<file path="config.mk">
export PLATFORM = asap7
export DESIGN_NAME = i2c_apb_bridge
export DESIGN_NICKNAME = d
export VERILOG_FILES = /design/src/rtl/i2c_pkg.sv /design/src/rtl/i2c_sync_fifo.sv /design/src/rtl/i2c_apb_bridge.sv
export SDC_FILE = /design/constraint.sdc
export NUM_CORES = 1
export LEC_CHECK = 0
export BUFFER_PORTS_ARGS = -buffer_cell BUFx2_ASAP7_75t_R
export CAP_MARGIN = 20
export CORE_MARGIN = 3
export CORE_UTILIZATION = 44
export CORNER = TC
export DETAILED_ROUTE_END_ITERATION = 12
export GPL_ROUTABILITY_DRIVEN = 0
export GPL_TIMING_DRIVEN = 0
export SLEW_MARGIN = 15
export SYNTH_ARGS = -nofsm -noshare
export SYNTH_HDL_FRONTEND = slang
export SYNTH_SLANG_ARGS = --single-unit
</file>
<file path="constraint.sdc">
# times in ps, capacitances in fF
create_clock -name clk -period 730 [get_ports clk]
set_input_delay 109.5 -clock clk [delete_from_list [all_inputs] [get_ports clk]]
set_output_delay 109.5 -clock clk [all_outputs]
set_load 5 [all_outputs]
</file>
<file path="src/rtl/i2c_pkg.sv">
// Shared definitions for the I2C APB bridge: register offsets (word index
// paddr[4:2]), STATUS bit positions, the bridge FSM state type and a helper
// for the read-length field.
package i2c_pkg;

    localparam logic [2:0] REG_CTRL   = 3'd0;
    localparam logic [2:0] REG_TXDATA = 3'd1;
    localparam logic [2:0] REG_RXDATA = 3'd2;
    localparam logic [2:0] REG_STATUS = 3'd3;
    localparam logic [2:0] REG_IRQ_EN = 3'd4;

    localparam int STAT_BUSY     = 0;
    localparam int STAT_NACK     = 1;
    localparam int STAT_DONE     = 2;
    localparam int STAT_RX_OVF   = 3;
    localparam int STAT_TX_FULL  = 4;
    localparam int STAT_TX_EMPTY = 5;
    localparam int STAT_RX_EMPTY = 6;
    localparam int STAT_RX_FULL  = 7;

    typedef enum logic [2:0] {
        S_IDLE   = 3'd0,
        S_WR_RUN = 3'd1,
        S_RD_RUN = 3'd2,
        S_GUARD  = 3'd3,
        S_DONE   = 3'd4
    } bridge_state_t;

    // A programmed read length of zero still reads one byte.
    function automatic logic [7:0] eff_rd_len(input logic [7:0] len);
        return (len == 8'd0) ? 8'd1 : len;
    endfunction

endpackage

</file>
<file path="src/rtl/i2c_sync_fifo.sv">
// Synchronous FIFO with flush. Push into a full FIFO is accepted only when
// a pop happens in the same cycle; pop from an empty FIFO is ignored.
// DEPTH must be a power of two so the pointers wrap naturally.
module i2c_sync_fifo #(
    parameter int WIDTH = 8,
    parameter int DEPTH = 8
) (
    input  logic                     clk,
    input  logic                     rst,
    input  logic                     i_push,
    input  logic [WIDTH-1:0]         i_data,
    input  logic                     i_pop,
    input  logic                     i_flush,
    output logic [WIDTH-1:0]         o_data,
    output logic                     o_full,
    output logic                     o_empty,
    output logic [$clog2(DEPTH):0]   o_count
);
    localparam int AW = $clog2(DEPTH);
    localparam logic [AW-1:0] PTR_ONE  = AW'(1);
    localparam logic [AW:0]   CNT_ONE  = (AW+1)'(1);
    localparam logic [AW:0]   CNT_FULL = (AW+1)'(DEPTH);

    logic [WIDTH-1:0] r_mem [DEPTH];
    logic [AW-1:0]    r_wr_ptr;
    logic [AW-1:0]    r_rd_ptr;
    logic [AW:0]      r_count;
    logic             w_do_push;
    logic             w_do_pop;

    assign o_full    = (r_count == CNT_FULL);
    assign o_empty   = (r_count == '0);
    assign o_count   = r_count;
    assign o_data    = r_mem[r_rd_ptr];
    assign w_do_pop  = i_pop & ~o_empty & ~i_flush;
    assign w_do_push = i_push & (~o_full | w_do_pop) & ~i_flush;

    // Pointer and occupancy bookkeeping; flush empties the FIFO.
    always_ff @(posedge clk) begin
        if (rst) begin
            r_wr_ptr <= '0;
            r_rd_ptr <= '0;
            r_count  <= '0;
        end else if (i_flush) begin
            r_wr_ptr <= '0;
            r_rd_ptr <= '0;
            r_count  <= '0;
        end else begin
            if (w_do_push) r_wr_ptr <= r_wr_ptr + PTR_ONE;
            if (w_do_pop)  r_rd_ptr <= r_rd_ptr + PTR_ONE;
            case ({w_do_push, w_do_pop})
                2'b10:   r_count <= r_count + CNT_ONE;
                2'b01:   r_count <= r_count - CNT_ONE;
                default: r_count <= r_count;
            endcase
        end
    end

    // Storage write; contents need no reset since occupancy gates reads.
    always_ff @(posedge clk) begin
        if (w_do_push) r_mem[r_wr_ptr] <= i_data;
    end

endmodule

</file>
<file path="src/rtl/i2c_apb_bridge.sv">
// APB3 slave front end for the I2C master core. Buffers write/read bursts in
// TX/RX FIFOs and holds dv for the burst length so the core chains bytes.
// Optional feature macro: I2C_BRIDGE_IRQ_EN adds the IRQ_EN register and irq.
module i2c_apb_bridge
    import i2c_pkg::*;
#(
    parameter int FIFO_DEPTH   = 8,
    parameter int GUARD_CYCLES = 48
) (
    input  logic        clk,
    input  logic        rst,
    input  logic        psel,
    input  logic        penable,
    input  logic        pwrite,
    input  logic [4:0]  paddr,
    input  logic [31:0] pwdata,
    output logic [31:0] prdata,
    output logic        pready,
    output logic        pslverr,
    output logic        dv,
    output logic        write,
    output logic [6:0]  addr,
    output logic [7:0]  wdata,
    input  logic [7:0]  rdata,
    input  logic        i2c_ready,
    input  logic        i2c_error,
    input  logic        i2c_data_valid
`ifdef I2C_BRIDGE_IRQ_EN
    ,
    output logic        irq
`endif
);
    localparam int CW = $clog2(FIFO_DEPTH) + 1;
    localparam int GW = $clog2(GUARD_CYCLES + 1);
    localparam logic [GW-1:0] GUARD_LAST = GW'(GUARD_CYCLES - 1);
    localparam logic [GW-1:0] GUARD_ONE  = GW'(1);

    bridge_state_t r_state, w_next_state;
    logic          r_dv, w_next_dv;
    logic          r_write, w_next_write;
    logic [6:0]    r_addr, w_next_addr;
    logic [7:0]    r_rd_remain, w_next_rd_remain;
    logic [GW-1:0] r_guard_cnt, w_next_guard_cnt;
    logic          r_ready_d, r_dval_d;
    logic          r_nack, r_done, r_rx_ovf;

    logic          w_access, w_wr, w_rd;
    logic [2:0]    w_off;
    logic          w_start_req, w_start_ok;
    logic          w_tx_push, w_tx_pop, w_tx_flush;
    logic          w_rx_push, w_rx_pop;
    logic          w_set_nack, w_set_done, w_set_ovf;
    logic          w_stat_wr;
    logic          w_ready_rise, w_dval_rise;
    logic          w_busy;
    logic [7:0]    w_status;
    logic [7:0]    w_tx_head, w_rx_head;
    logic          w_tx_full, w_tx_empty, w_rx_full, w_rx_empty;
    logic [CW-1:0] w_tx_count, w_rx_count;
    logic          w_unused_bits;

    assign w_access     = psel & penable;
    assign w_wr         = w_access & pwrite;
    assign w_rd         = w_access & ~pwrite;
    assign w_off        = paddr[4:2];
    assign w_start_req  = w_wr & (w_off == REG_CTRL) & pwdata[0];
    assign w_start_ok   = w_start_req & (r_state == S_IDLE) & ~(pwdata[1] & w_tx_empty);
    assign w_tx_push    = w_wr & (w_off == REG_TXDATA) & ~w_tx_full;
    assign w_rx_pop     = w_rd & (w_off == REG_RXDATA) & ~w_rx_empty;
    assign w_stat_wr    = w_wr & (w_off == REG_STATUS);
    assign w_ready_rise = i2c_ready & ~r_ready_d;
    assign w_dval_rise  = i2c_data_valid & ~r_dval_d;
    assign w_busy       = (r_state != S_IDLE);
    assign w_status     = {w_rx_full, w_rx_empty, w_tx_empty, w_tx_full,
                           r_rx_ovf, r_done, r_nack, w_busy};
    assign w_unused_bits = ^{paddr[1:0], pwdata[31:24], pwdata[15], w_rx_count};

    assign pready = 1'b1;
    assign dv     = r_dv;
    assign write  = r_write;
    assign addr   = r_addr;
    assign wdata  = (r_state == S_WR_RUN) ? w_tx_head : 8'd0;

    i2c_sync_fifo #(.WIDTH(8), .DEPTH(FIFO_DEPTH)) u_tx_fifo (
        .clk(clk), .rst(rst),
        .i_push(w_tx_push), .i_data(pwdata[7:0]),
        .i_pop(w_tx_pop), .i_flush(w_tx_flush),
        .o_data(w_tx_head), .o_full(w_tx_full), .o_empty(w_tx_empty),
        .o_count(w_tx_count)
    );

    i2c_sync_fifo #(.WIDTH(8), .DEPTH(FIFO_DEPTH)) u_rx_fifo (
        .clk(clk), .rst(rst),
        .i_push(w_rx_push), .i_data(rdata),
        .i_pop(w_rx_pop), .i_flush(1'b0),
        .o_data(w_rx_head), .o_full(w_rx_full), .o_empty(w_rx_empty),
        .o_count(w_rx_count)
    );

`ifdef I2C_BRIDGE_IRQ_EN
    logic [2:0] r_irq_en;
    logic       r_irq;

    // IRQ_EN register and registered interrupt from the sticky status bits.
    always_ff @(posedge clk) begin
        if (rst) begin
            r_irq_en <= 3'd0;
            r_irq    <= 1'b0;
        end else begin
            if (w_wr && (w_off == REG_IRQ_EN)) r_irq_en <= pwdata[3:1];
            r_irq <= |({r_rx_ovf, r_done, r_nack} & r_irq_en);
        end
    end

    assign irq = r_irq;
`endif

    // APB read mux and error response, valid only in the access phase.
    always_comb begin
        prdata  = 32'd0;
        pslverr = 1'b0;
        if (w_access) begin
            case (w_off)
                REG_CTRL:   pslverr = w_start_req & ~w_start_ok;
                REG_TXDATA: pslverr = pwrite & w_tx_full;
                REG_RXDATA: begin
                    if (!pwrite && w_rx_empty) begin
                        pslverr = 1'b1;
                    end else if (!pwrite) begin
                        prdata = {24'd0, w_rx_head};
                    end else begin
                        prdata = 32'd0;
                    end
                end
                REG_STATUS: begin
                    if (!pwrite) prdata = {24'd0, w_status};
                    else         prdata = 32'd0;
                end
`ifdef I2C_BRIDGE_IRQ_EN
                REG_IRQ_EN: begin
                    if (!pwrite) prdata = {28'd0, r_irq_en, 1'b0};
                    else         prdata = 32'd0;
                end
`endif
                default:    pslverr = 1'b1;
            endcase
        end else begin
            prdata  = 32'd0;
            pslverr = 1'b0;
        end
    end

    // Bridge FSM next state, command outputs and FIFO/flag strobes.
    always_comb begin
        w_next_state     = r_state;
        w_next_dv        = r_dv;
        w_next_write     = r_write;
        w_next_addr      = r_addr;
        w_next_rd_remain = r_rd_remain;
        w_next_guard_cnt = r_guard_cnt;
        w_tx_pop         = 1'b0;
        w_tx_flush       = 1'b0;
        w_rx_push        = 1'b0;
        w_set_nack       = 1'b0;
        w_set_done       = 1'b0;
        w_set_ovf        = 1'b0;
        case (r_state)
            S_IDLE: begin
                if (w_start_ok) begin
                    w_next_state     = pwdata[1] ? S_WR_RUN : S_RD_RUN;
                    w_next_dv        = 1'b1;
                    w_next_write     = pwdata[1];
                    w_next_addr      = pwdata[14:8];
                    w_next_rd_remain = eff_rd_len(pwdata[23:16]);
                end else begin
                    w_next_state = S_IDLE;
                end
            end
            S_WR_RUN: begin
                if (w_ready_rise && i2c_error) begin
                    w_set_nack       = 1'b1;
                    w_tx_flush       = 1'b1;
                    w_next_dv        = 1'b0;
                    w_next_guard_cnt = '0;
                    w_next_state     = S_GUARD;
                end else if (w_ready_rise) begin
                    w_tx_pop = 1'b1;
                    if ((w_tx_count == CW'(1)) && !w_tx_push) begin
                        w_next_dv        = 1'b0;
                        w_next_guard_cnt = '0;
                        w_next_state     = S_GUARD;
                    end else begin
                        w_next_state = S_WR_RUN;
                    end
                end else begin
                    w_next_state = S_WR_RUN;
                end
            end
            S_RD_RUN: begin
                if (w_ready_rise && i2c_error) begin
                    w_set_nack       = 1'b1;
                    w_tx_flush       = 1'b1;
                    w_next_dv        = 1'b0;
                    w_next_guard_cnt = '0;
                    w_next_state     = S_GUARD;
                end else if (w_dval_rise) begin
                    w_rx_push        = 1'b1;
                    w_set_ovf        = w_rx_full & ~w_rx_pop;
                    w_next_rd_remain = r_rd_remain - 8'd1;
                    if (r_rd_remain == 8'd1) begin
                        w_next_dv        = 1'b0;
                        w_next_guard_cnt = '0;
                        w_next_state     = S_GUARD;
                    end else begin
                        w_next_state = S_RD_RUN;
                    end
                end else begin
                    w_next_state = S_RD_RUN;
                end
            end
            S_GUARD: begin
                if (r_guard_cnt == GUARD_LAST) begin
                    w_next_state = S_DONE;
                end else begin
                    w_next_guard_cnt = r_guard_cnt + GUARD_ONE;
                end
            end
            S_DONE: begin
                w_set_done   = 1'b1;
                w_next_state = S_IDLE;
            end
            default: begin
                w_next_state = S_IDLE;
                w_next_dv    = 1'b0;
            end
        endcase
    end

    // State, command and sticky status registers; reset aborts with no guard.
    always_ff @(posedge clk) begin
        if (rst) begin
            r_state     <= S_IDLE;
            r_dv        <= 1'b0;
            r_write     <= 1'b0;
            r_addr      <= 7'd0;
            r_rd_remain <= 8'd0;
            r_guard_cnt <= '0;
            r_ready_d   <= 1'b0;
            r_dval_d    <= 1'b0;
            r_nack      <= 1'b0;
            r_done      <= 1'b0;
            r_rx_ovf    <= 1'b0;
        end else begin
            r_state     <= w_next_state;
            r_dv        <= w_next_dv;
            r_write     <= w_next_write;
            r_addr      <= w_next_addr;
            r_rd_remain <= w_next_rd_remain;
            r_guard_cnt <= w_next_guard_cnt;
            r_ready_d   <= i2c_ready;
            r_dval_d    <= i2c_data_valid;
            r_nack      <= w_set_nack | (r_nack   & ~(w_stat_wr & pwdata[STAT_NACK]));
            r_done      <= w_set_done | (r_done   & ~(w_stat_wr & pwdata[STAT_DONE]));
            r_rx_ovf    <= w_set_ovf  | (r_rx_ovf & ~(w_stat_wr & pwdata[STAT_RX_OVF]));
        end
    end

endmodule
</file>
After elaboration in Yosys (flattened, before gate mapping) --
Memory sizes are Yosys's and may differ from the RTL's. A register that Yosys moved wholly into a read port is not among the register bits. Index checks and enable logic that the tools add are counted.
Word-level totals: flip-flop bits (word level) 51, memories kept 2, memory bits (writable) 128, logic and storage cells 188
Operators by class: reductions and logical operators 22, eq/ne operators 25, add/subtract/negate cells 10, mux-type cells 62, bitwise gates (word level) 50
Memories:
- u_rx_fifo.r_mem | words 8, width 8, rd ports 1, clocked after Yosys merged registers in 1, wr ports 1, RTL line i2c_sync_fifo.sv:24 | logic [WIDTH-1:0] r_mem [DEPTH];
- u_tx_fifo.r_mem | words 8, width 8, rd ports 1, clocked after Yosys merged registers in 1, wr ports 1, RTL line i2c_sync_fifo.sv:24
Operators with widths (count):
- $mux 8 | 8
- $mux 6 | 7
- $mux 32 | 1
- $pmux 8 s2 | 2
- $and 1x1->1 | 30
- $mux 3 | 9
- $mux 1 | 26
- $pmux 6 s3 | 1
- $pmux 4 s2 | 2
- $not 1->1 | 15
- $add 3x1->3 const B | 4
- $eq 3x2->1 const B | 4
- $pmux 3 s4 | 1
- $reduce_and 6->1 | 2
- $ne 2x2->1 const B | 5
- $add 4x1->4 const B | 2
- $eq 4x4->1 const B | 2
- $eq 8x1->1 const B | 1
- $logic_not 4->1 | 2
- $logic_not 8->1 | 1
- $pmux 1 s4 | 2
- $sub 4x1->4 const B | 2
- $sub 8x1->8 const B | 1
- $add 6x1->6 const B | 1
- other kinds (19) | 38

Longest topological paths before layout --
Gate-level depths: netlist of run 1.
depth in word-level cells 12, depth in mapped cells 11

Hierarchy --
Synthesis of run 1 repeated with hierarchy kept, for this count alone.
Second synthesis, totals: cells, all modules 1220, area total of the unflattened synthesis 146.354 µm²
Modules (own cells, without submodules):
- i2c_sync_fifo at u_rx_fifo | area each 56.672 µm², cells each 473, instances 1, sequential area each 22.453 µm²
- i2c_sync_fifo at u_tx_fifo | area each 55.914 µm², cells each 449, instances 1, sequential area each 22.453 µm²
- i2c_apb_bridge | area each 33.767 µm², cells each 298, instances 1, sequential area each 9.040 µm²

Least setup slack after synthesis of run 1 --
OpenSTA, ideal clock, no wires.
path type reg2out, start register u_tx_fifo.r_count[0] (netlist: u_tx_fifo.o_count[0]), end output pslverr, data arrival time 290.2 ps, stages on the path, launching flop included 9, path slack 330.3 ps, path through DFFHQNx1 > BUFx2 > AND4x1 > BUFx2 > NAND2x1 > BUFx2 > NAND2x1 > AND4x1 > OA211x2
On the way: longest elaborated chain between the ends 8, elaborated cells between the ends (all ways) 10
RTL lines:
- start, declared | RTL line i2c_sync_fifo.sv:27 | logic [AW:0] r_count;
- start signal, assigned | RTL line i2c_sync_fifo.sv:52 | 2'b10: r_count <= r_count + CNT_ONE;
- start signal, assigned | RTL line i2c_sync_fifo.sv:53 | 2'b01: r_count <= r_count - CNT_ONE;
- start signal, assigned | RTL line i2c_sync_fifo.sv:54 | default: r_count <= r_count;
- $logic_not 4->1 | RTL line i2c_sync_fifo.sv:32 | assign o_empty = (r_count == '0);
- $and 1x1->1 | RTL line i2c_apb_bridge.sv:67 | assign w_start_ok = w_start_req & (r_state == S_IDLE) & ~(pwdata[1] & w_tx_empty);
- $not 1->1 | RTL line i2c_apb_bridge.sv:67
- $and 1x1->1 | RTL line i2c_apb_bridge.sv:67
- $not 1->1 | RTL line i2c_apb_bridge.sv:124 | REG_CTRL: pslverr = w_start_req & ~w_start_ok;
- $and 1x1->1 | RTL line i2c_apb_bridge.sv:124
- $pmux 1 s4 * | RTL line i2c_apb_bridge.sv:123 | case (w_off)
- $mux 1 * | RTL line i2c_apb_bridge.sv:122 | if (w_access) begin
- end, declared | RTL line i2c_apb_bridge.sv:19 | output logic pslverr,
Mark *: on every way between the ends. The rest lies on a longest branch, timed or not.

Final worst setup path of run 1 --
Same ends and word-level chain as after synthesis.

==> results.yml, run 1 <==
outcome:
  outcome: "complete, no violations"
global_routing:
  grt_usage: 0.0704
  grt_overflow: 0
  grt_pass1_wl_um: 5100
  grt_start_max_net_pins: 17
  grt_pass1_vias: 9250
sta:
  fmax_mhz: 1810
  tns_ps: 0
  tightest_slew_ps: 83.3
  slew_violations: 0
  fin_crit_sh: 0.757
  fin_skew_ps: 6.86
  relSlewSlack: 0.740
  hold_viol: 0
  rsz0062_at_grt: "false"
  layout_min_cycle_time_ps: 553
  setup_viol: 0
floorplanning:
  coreArea_sq_um: 314
  dieArea_sq_um: 573
  initial_core_util: 0.451
  chipHeight_um: 23.9
  chipWidth_um: 23.9
  io_pins: 104
  fp-row-count: 65
routing:
  drt_wl_total_um: 3420
  drt-pass1-iter-count: 4
  routed_via_density: 7.41
  drc_errors: 0
  avgRoutedWirePerCell_um: 2.40
  dr_total_vias: 10600
  drt_iter0_drc: 225
  ant_nets: 0
clock_network:
  cts_setup_buffers: 0
  clkLatencyLatePin_ps: 89
  clkTransAtPathRegs_ps: 18
  cts_htree_levels: 4
  cts_resized: 0
  ctsHoldBuffers: 0
  cts_tree: "done"
  clock-sinks: 185
  cts_root_buf: "BUFx4"
  cts.path.max_buffers: 2
  cts-buffers-inserted: 17
placed_design:
  place_inst: 1393
  placed_cell_area_sq_um: 151
  dp_hpwl_um: 2540
  port_buffers: 63
yosys:
  synth_top_area_share: 0.381
  synthTopCellsByCount: "DFFHQNx1, INVx1, NAND2x1"
  avgSynthCellArea_sq_um: 0.120
  syn_area_sq_um: 141
  yosys.area.top_type: "DFFHQNx1"
  synth_cells: 1177
  synthArstFlopShare: 0
  synth_most_common_cell: "DFFHQNx1"
  synth_seq_cells: 185
  yosys_warnings: 1
  ys_types: 40
  synth_top_cells_by_area: "DFFHQNx1, NAND2x1, OA211x2, OA21x2, AO21x1"
  synth_ff_type: "DFFHQNx1"
  ys_seq_area_frac: 0.381
power:
  power_frac_clock: 0.439
  p_switching_uw: 148
  p_seq_frac: 0.485
  p_leak_uw: 0.163
  vdd_drop_max_mv: 1.71
  swShare: 0.231
  combPwrFrac: 0.076
  power.density_nw_per_um2: 4090
  finalPower_uw: 643
  internal_power_uw: 494
setup_path:
  reg2reg_depth: 11
  end_kind: "primary output"
  max_stage_delay_ps: 51
  cp-start-kind: "flip-flop"
  worstReg2RegEnd: "u_rx_fifo.o_count[2]"
  slowest_stage: "DFFHQNx1"
  crit_type: "flip-flop to primary output"
  critPathRequiredTime_ps: 621
  rrSetupSlack_ps: 363
  critPathArrivalTime_ps: 443
  path_common_cell: "BUFx2"
  reg2reg_from: "r_ready_d"
  crit_chain: "BUFx2, AND4x1, BUFx2, NAND2x1, BUFx2, NAND2x1, AND4x1, OA211x2, BUFx2"
  worstPathMaxFanout: 10
cells_and_area:
  antennaDiodeCount: 0
  stdcell_area_sq_um: 157
  n_fill_cell: 1705
  final_nets: 1336
  syn_to_final_growth_pct: 11.0
  stdcell_count: 1425
  final_layout_size_suffix_gt1_frac: 0.328
min_path:
  worstHoldPathCells: 2
  min_from: "i2c_data_valid"
  hold_class: "input port to flip-flop"
  min_to: "r_dval_d"
run:
  drv_cap: 0
-- logic make-up after synthesis --
kind of cell | count (synthesis) | share of synthesized area
other cells | 2 | 0.000619
compound gates | 323 | 0.246
flops | 185 | 0.381
fa+ha+maj | 1 | 0.00144
simple gates | 400 | 0.259
xor+xnor | 7 | 0.00794
buf+inv | 259 | 0.104
-- final cells by class --
type / instances / area [sq um] / share of cell area
Buffer: 106 / 7.95 / 0.0506
Multi-Input combinational cell: 731 / 72.7 / 0.463
Sequential cell: 185 / 53.9 / 0.344
Tie cell: 25 / 1.09 / 0.00697
Timing Repair Buffer: 63 / 4.59 / 0.0293
Clock buffer: 24 / 5.41 / 0.0345
Inverter: 153 / 6.69 / 0.0426
Tap cell: 130 / 3.79 / 0.0241
Clock inverter: 8 / 0.773 / 0.00492
-- cells in the final DEF, fill, tap and decap left out, drive strengths merged, types with 2 or more instances in the layout --
cell type,netlist,final
BUF,106,193
DFFHQN,185,185
INV,153,161
NAND2,137,137
AO21,98,98
OA21,91,91
OA211,84,84
OR3,73,73
AND3,65,65
NOR2,40,40
AND2,27,27
TIELO,1,24
OR4,16,16
AND4,13,13
OR5,12,12
AO32,11,11
OAI21,11,11
AOI21,10,10
AND5,8,8
AOI211,6,6
OR2,5,5
XOR2,4,4
NAND3,3,3
XNOR2,3,3
AO221,2,2
AO211,2,2
AOI221,2,2
-- layer usage --
metal  routed length (um)  global-route usage  vias to the layer above
M7                      2                   0                        -
M1                      -                   -                     4178
M4                    313              0.0271                       75
M5                    142              0.0212                        2
M3                   1580               0.136                      508
M2                   1380               0.158                     5794
M6                      0                   0                        2
-- metrics by stage --
stage | setup slack (ps) | hold slack [ps] | util
after floorplan | 330 | 63.6 | -
after global placement | 272 | 64.8 | 0.481
after detailed placement | 273 | 65.1 | 0.481
after CTS | 177 | 43.2 | 0.500
after global routing | 159 | 39.8 | 0.500
final | 177 | 46.1 | 0.500
-- registers in the layout (all words and copies together), names as in the netlist, named ones only --
register / count
u_rx_fifo.r_mem: 64
u_tx_fifo.r_wr_ptr: 3
r_guard_cnt: 6
u_rx_fifo.o_count: 4
r_ready_d: 1
addr: 7
u_rx_fifo.r_wr_ptr: 3
u_rx_fifo.r_rd_ptr: 3
r_rd_remain: 8
r_dval_d: 1
dv: 1
u_tx_fifo.r_mem: 64
r_done: 1
write: 1
u_tx_fifo.o_count: 4
r_state: 3
r_rx_ovf: 1
u_tx_fifo.r_rd_ptr: 3
r_nack: 1
-- worst max-delay path by stage --
stage              end  cells after the start                 start  slack [ps]
4_1_cts        pslverr                      9  u_tx_fifo.o_count[0]         177
5_1_grt        pslverr                      9  u_tx_fifo.o_count[0]         159
2_1_floorplan  pslverr                      8  u_tx_fifo.o_count[0]         330
3_5_place_dp   pslverr                      9  u_tx_fifo.o_count[0]         273
3_3_place_gp   pslverr                      7                  psel         272
6_report       pslverr                      9  u_tx_fifo.o_count[0]         177
-- worst max-delay path: cells and delay by family (launching register included) --
family | cells | cell delay [ps]
AO/OA/AOI/OAI | 1 | 28
buffers and inverters | 4 | 136
AND/OR/NAND/NOR | 4 | 135
flip-flops | 1 | 51
-- power groups by stage --
stage               combinational [uW]  sequential (uW)  clock (uW)
finish                            49.0              312         282
detailed placement                48.3              323           0
CTS                               48.5              312         284
global placement                  48.3              323           0
global route                      51.1              311         293
floorplan                         36.8              322           0
(Power assumes the default switching activity.)
==> run 2: changes to the inputs <==
clock period = 541 ps   (was 730 ps; I/O delays follow)
==> results.yml, run 2 (synthesized netlist as in run 1, its figures left out) <==
global_routing:
  grt_pass1_vias: 9250
  grt_start_max_net_pins: 17
  grt_usage: 0.0704
  grt_pass1_wl_um: 5100
  grt_overflow: 0
setup_path:
  rrSetupSlack_ps: 175
  cp-start-kind: "flip-flop"
  critPathRequiredTime_ps: 460
  worstPathMaxFanout: 10
  end_kind: "primary output"
  critPathArrivalTime_ps: 428
  crit_type: "flip-flop to primary output"
sta:
  slew_violations: 0
  fin_skew_ps: 7.58
  fin_crit_sh: 0.940
  tns_ps: 0
  relSlewSlack: 0.741
  hold_viol: 0
  fmax_mhz: 1970
  rsz0062_at_grt: "false"
  layout_min_cycle_time_ps: 509
  tightest_slew_ps: 83.0
  setup_viol: 0
routing:
  dr_total_vias: 10600
  routed_via_density: 7.41
  avgRoutedWirePerCell_um: 2.40
  drt_iter0_drc: 228
  wl_m3_um: 1590
  ant_nets: 0
  drc_errors: 0
  drt-pass1-iter-count: 4
  top_layer: "M7"
  dr_wl_m4_um: 308
  drt_wl_total_um: 3420
  m2_length_um: 1380
power:
  internal_power_uw: 667
  p_switching_uw: 200
  swShare: 0.230
  power.density_nw_per_um2: 5520
  power_frac_clock: 0.439
  p_seq_frac: 0.485
  vdd_drop_max_mv: 2.31
  p_leak_uw: 0.163
  combPwrFrac: 0.076
placed_design:
  placed_cell_area_sq_um: 151
  port_buffers: 63
  dp_hpwl_um: 2540
clock_network:
  cts-buffers-inserted: 17
  cts_root_buf: "BUFx4"
  clkLatencyLatePin_ps: 90
  ctsHoldBuffers: 0
  cts_resized: 0
  cts_tree: "done"
  clock-sinks: 185
  cts_htree_levels: 4
  cts.path.max_buffers: 2
  clkTransAtPathRegs_ps: 18
  cts_setup_buffers: 0
cells_and_area:
  final_util: 0.501
  final_nets: 1336
  reg_top3: "u_rx_fifo.r_mem (64), u_tx_fifo.r_mem (64), r_rd_remain (8)"
  final_layout_size_suffix_gt1_frac: 0.329
  mostFrequentLayoutCells: "DFFHQNx1, BUFx2, INVx1, NAND2x1, AO21x1"
  stdcell_area_sq_um: 157
  layout_commonest_cell: "DFFHQNx1"
  antennaDiodeCount: 0
  syn_to_final_growth_pct: 11.1
floorplanning:
  coreArea_sq_um: 314
  chipHeight_um: 23.9
  fp-row-count: 65
  io_pins: 104
  initial_core_util: 0.451
  chipWidth_um: 23.9
  dieArea_sq_um: 573
run:
  drv_cap: 0
min_path:
  hold_class: "input port to flip-flop"
outcome:
  outcome: "complete, no violations"
==> run 2: cell types whose count changed in the layout (fill, tap and decap cells not counted) <==
cell / before / now
NAND2x1: 137 / 136
NAND2x2: 0 / 1
==> run 2: stage by stage <==
stage	power [uW]	setup WS, ps	instances	hold slack, ps
2_1_floorplan	485	170	1200	63.6
3_3_place_gp	500	112	1393	64.8
3_5_place_dp	501	112	1393	65.1
4_1_cts	870	16.2	1425	14.9
5_1_grt	885	12.5	1425	11.4
6_report	867	32.2	1425	17.4
==> run 2: worst max-delay path: stages, from the launching register on <==
cell and delay, ps:
DFFHQNx1 51, BUFx2 35, AND4x1 35, BUFx2 37, NAND2x1 17, BUFx2 38
NAND2x2 32, AND4x1 34, OA211x2 27, BUFx2 28
==> run 2: final timing paths <==
check	to	cells past startpoint	from
worst max-delay path	pslverr	9	u_tx_fifo.o_count[0]
worst min-delay path	r_dval_d	2	i2c_data_valid
worst max register to register	u_rx_fifo.o_count[2]	11	r_ready_d
worst min register to register	flip-flop	2	u_rx_fifo.r_rd_ptr[1]
==> run 2: final cells by class <==
cell class              count  area, sq um
inverters                 153         6.69
tie cells                  25         1.09
multi-input cells         731         72.8
well taps                 130         3.79
repair buffers             63         4.59
flip-flops and latches    185         53.9
fillers                  1705          157
clock buffers              24         5.41
plain buffers             106         7.95
clock inverters             8        0.773
==> run 2: per-layer routing <==
| layer | GRT usage | up-vias |
|---|---|---|
| M6 | 0 | 2 |
| M1 | - | 4178 |
| M5 | 0.0212 | 2 |
| M3 | 0.136 | 528 |
| M7 | 0 | - |
| M2 | 0.158 | 5761 |
| M4 | 0.0271 | 85 |
==> run 2: power groups by stage <==
stage	Clock [uW]	Combinational, uW	Sequential [uW]
after detailed placement	0	65.2	435
after global routing	396	69.0	420
after global placement	0	65.1	435
final	380	66.1	420
after CTS	384	65.3	421
after floorplan	0	49.6	435
==> run 3: changes to the inputs <==
PLACE_DENSITY = 0.62   (was not set)
==> results.yml, run 3 (synthesized netlist as in run 1, its figures left out) <==
outcome:
  outcome: "complete, no violations"
sta:
  setup_viol: 0
  hold_viol: 0
  fin_crit_sh: 0.959
  fmax_mhz: 1930
  layout_min_cycle_time_ps: 519
  tightest_slew_ps: 84.1
  fin_skew_ps: 6.19
  tns_ps: 0
  rsz0062_at_grt: "false"
  slew_violations: 0
  relSlewSlack: 0.737
cells_and_area:
  syn_to_final_growth_pct: 11.6
  antennaDiodeCount: 0
  final_layout_size_suffix_gt1_frac: 0.328
  reg_top3: "u_rx_fifo.r_mem (64), u_tx_fifo.r_mem (64), r_rd_remain (8)"
  layout_commonest_cell: "DFFHQNx1"
  stdcell_area_sq_um: 158
  mostFrequentLayoutCells: "DFFHQNx1, BUFx2, INVx1, NAND2x1, AO21x1"
  final_nets: 1336
routing:
  drt-pass1-iter-count: 4
  dr_total_vias: 10400
  avgRoutedWirePerCell_um: 2.39
  drc_errors: 0
  routed_via_density: 7.32
  ant_nets: 0
  drt_wl_total_um: 3410
  drt_iter0_drc: 287
floorplanning:
  initial_core_util: 0.451
  chipWidth_um: 23.9
  coreArea_sq_um: 314
  io_pins: 104
  chipHeight_um: 23.9
  fp-row-count: 65
  dieArea_sq_um: 573
clock_network:
  cts_tree: "done"
  cts_resized: 0
  cts_root_buf: "BUFx4"
  clkTransAtPathRegs_ps: 19
  cts_setup_buffers: 0
  cts_htree_levels: 4
  ctsHoldBuffers: 0
  clkLatencyLatePin_ps: 88
  clock-sinks: 185
  cts-buffers-inserted: 17
  cts.path.max_buffers: 2
placed_design:
  placed_cell_area_sq_um: 151
  dp_hpwl_um: 2510
  port_buffers: 63
setup_path:
  worstPathMaxFanout: 10
  critPathArrivalTime_ps: 438
  rrSetupSlack_ps: 163
  end_kind: "primary output"
  reg2reg_depth: 11
  cp-start-kind: "flip-flop"
  worstReg2RegEnd: "u_rx_fifo.o_count[2]"
  critPathRequiredTime_ps: 460
  reg2reg_from: "r_ready_d"
  crit_type: "flip-flop to primary output"
global_routing:
  grt_overflow: 0
  grt_start_max_net_pins: 19
  grt_pass1_wl_um: 5110
  grt_pass1_vias: 9419
  grt_usage: 0.0707
min_path:
  hold_class: "input port to flip-flop"
  worstHoldPathCells: 2
  min_from: "i2c_data_valid"
  min_to: "r_dval_d"
power:
  power.density_nw_per_um2: 5380
  p_leak_uw: 0.162
  vdd_drop_max_mv: 2.05
run:
  drv_cap: 0
## run 3: cell count changes in the layout (fill, tap and decap cells not counted), sizes merged
cell,previous run,this run
BUF,193,189
INV,161,159
CKINVDC,0,6
## run 3: worst max-delay path, stage by stage, from the launching register on
cell and delay, ps:
DFFHQNx1 50, BUFx2 35, AND4x1 34, BUFx2 36
NAND2x1 17, BUFx2 36, NAND2x1 45, AND4x1 37
OA211x2 28, BUFx2 28
## run 3: through the flow
stage | util | worst slack [ps] | total power, uW | hold WS, ps | cells
after floorplan | - | 170 | 485 | 63.6 | 1200
after global placement | 0.481 | 113 | 501 | 64.7 | 1393
after detailed placement | 0.481 | 115 | 501 | 65.1 | 1393
after CTS | 0.503 | 18.3 | 854 | 14.5 | 1425
after global routing | 0.503 | 3.70 | 868 | 11.4 | 1425
final | 0.503 | 22.1 | 849 | 18.0 | 1425
## run 3: cell type report
type / count / area [sq um]
buffer: 106 / 7.95
timing repair buffer: 63 / 4.59
tie: 25 / 1.09
tap: 130 / 3.79
inverter: 153 / 6.69
fill: 1685 / 156
multi-input combinational: 731 / 72.7
sequential: 185 / 53.9
clock buffer: 20 / 4.36
clock inverter: 12 / 2.70
## run 3: report_power, final
group          switching (uW)  internal, uW
Combinational            32.8          32.7
Sequential               5.45           414
Clock                     177           186
## run 3: how the worst max path moves through the flow
stage                          from  endpoint  depth (start not counted)
6_report       u_tx_fifo.o_count[0]   pslverr                          9
5_1_grt        u_tx_fifo.o_count[0]   pslverr                          9
4_1_cts        u_tx_fifo.o_count[0]   pslverr                          9
3_5_place_dp   u_tx_fifo.o_count[0]   pslverr                          9
3_3_place_gp   u_tx_fifo.o_count[0]   pslverr                          9
2_1_floorplan  u_tx_fifo.o_count[0]   pslverr                          8
## run 3: routing by layer
metal / wire (um) / global-route usage / vias to the layer above
M6: 0 / 0 / 0
M1: - / - / 4178
M4: 341 / 0.0273 / 77
M5: 148 / 0.0218 / 0
M7: 0 / 0 / -
M2: 1300 / 0.153 / 5647
M3: 1610 / 0.141 / 535
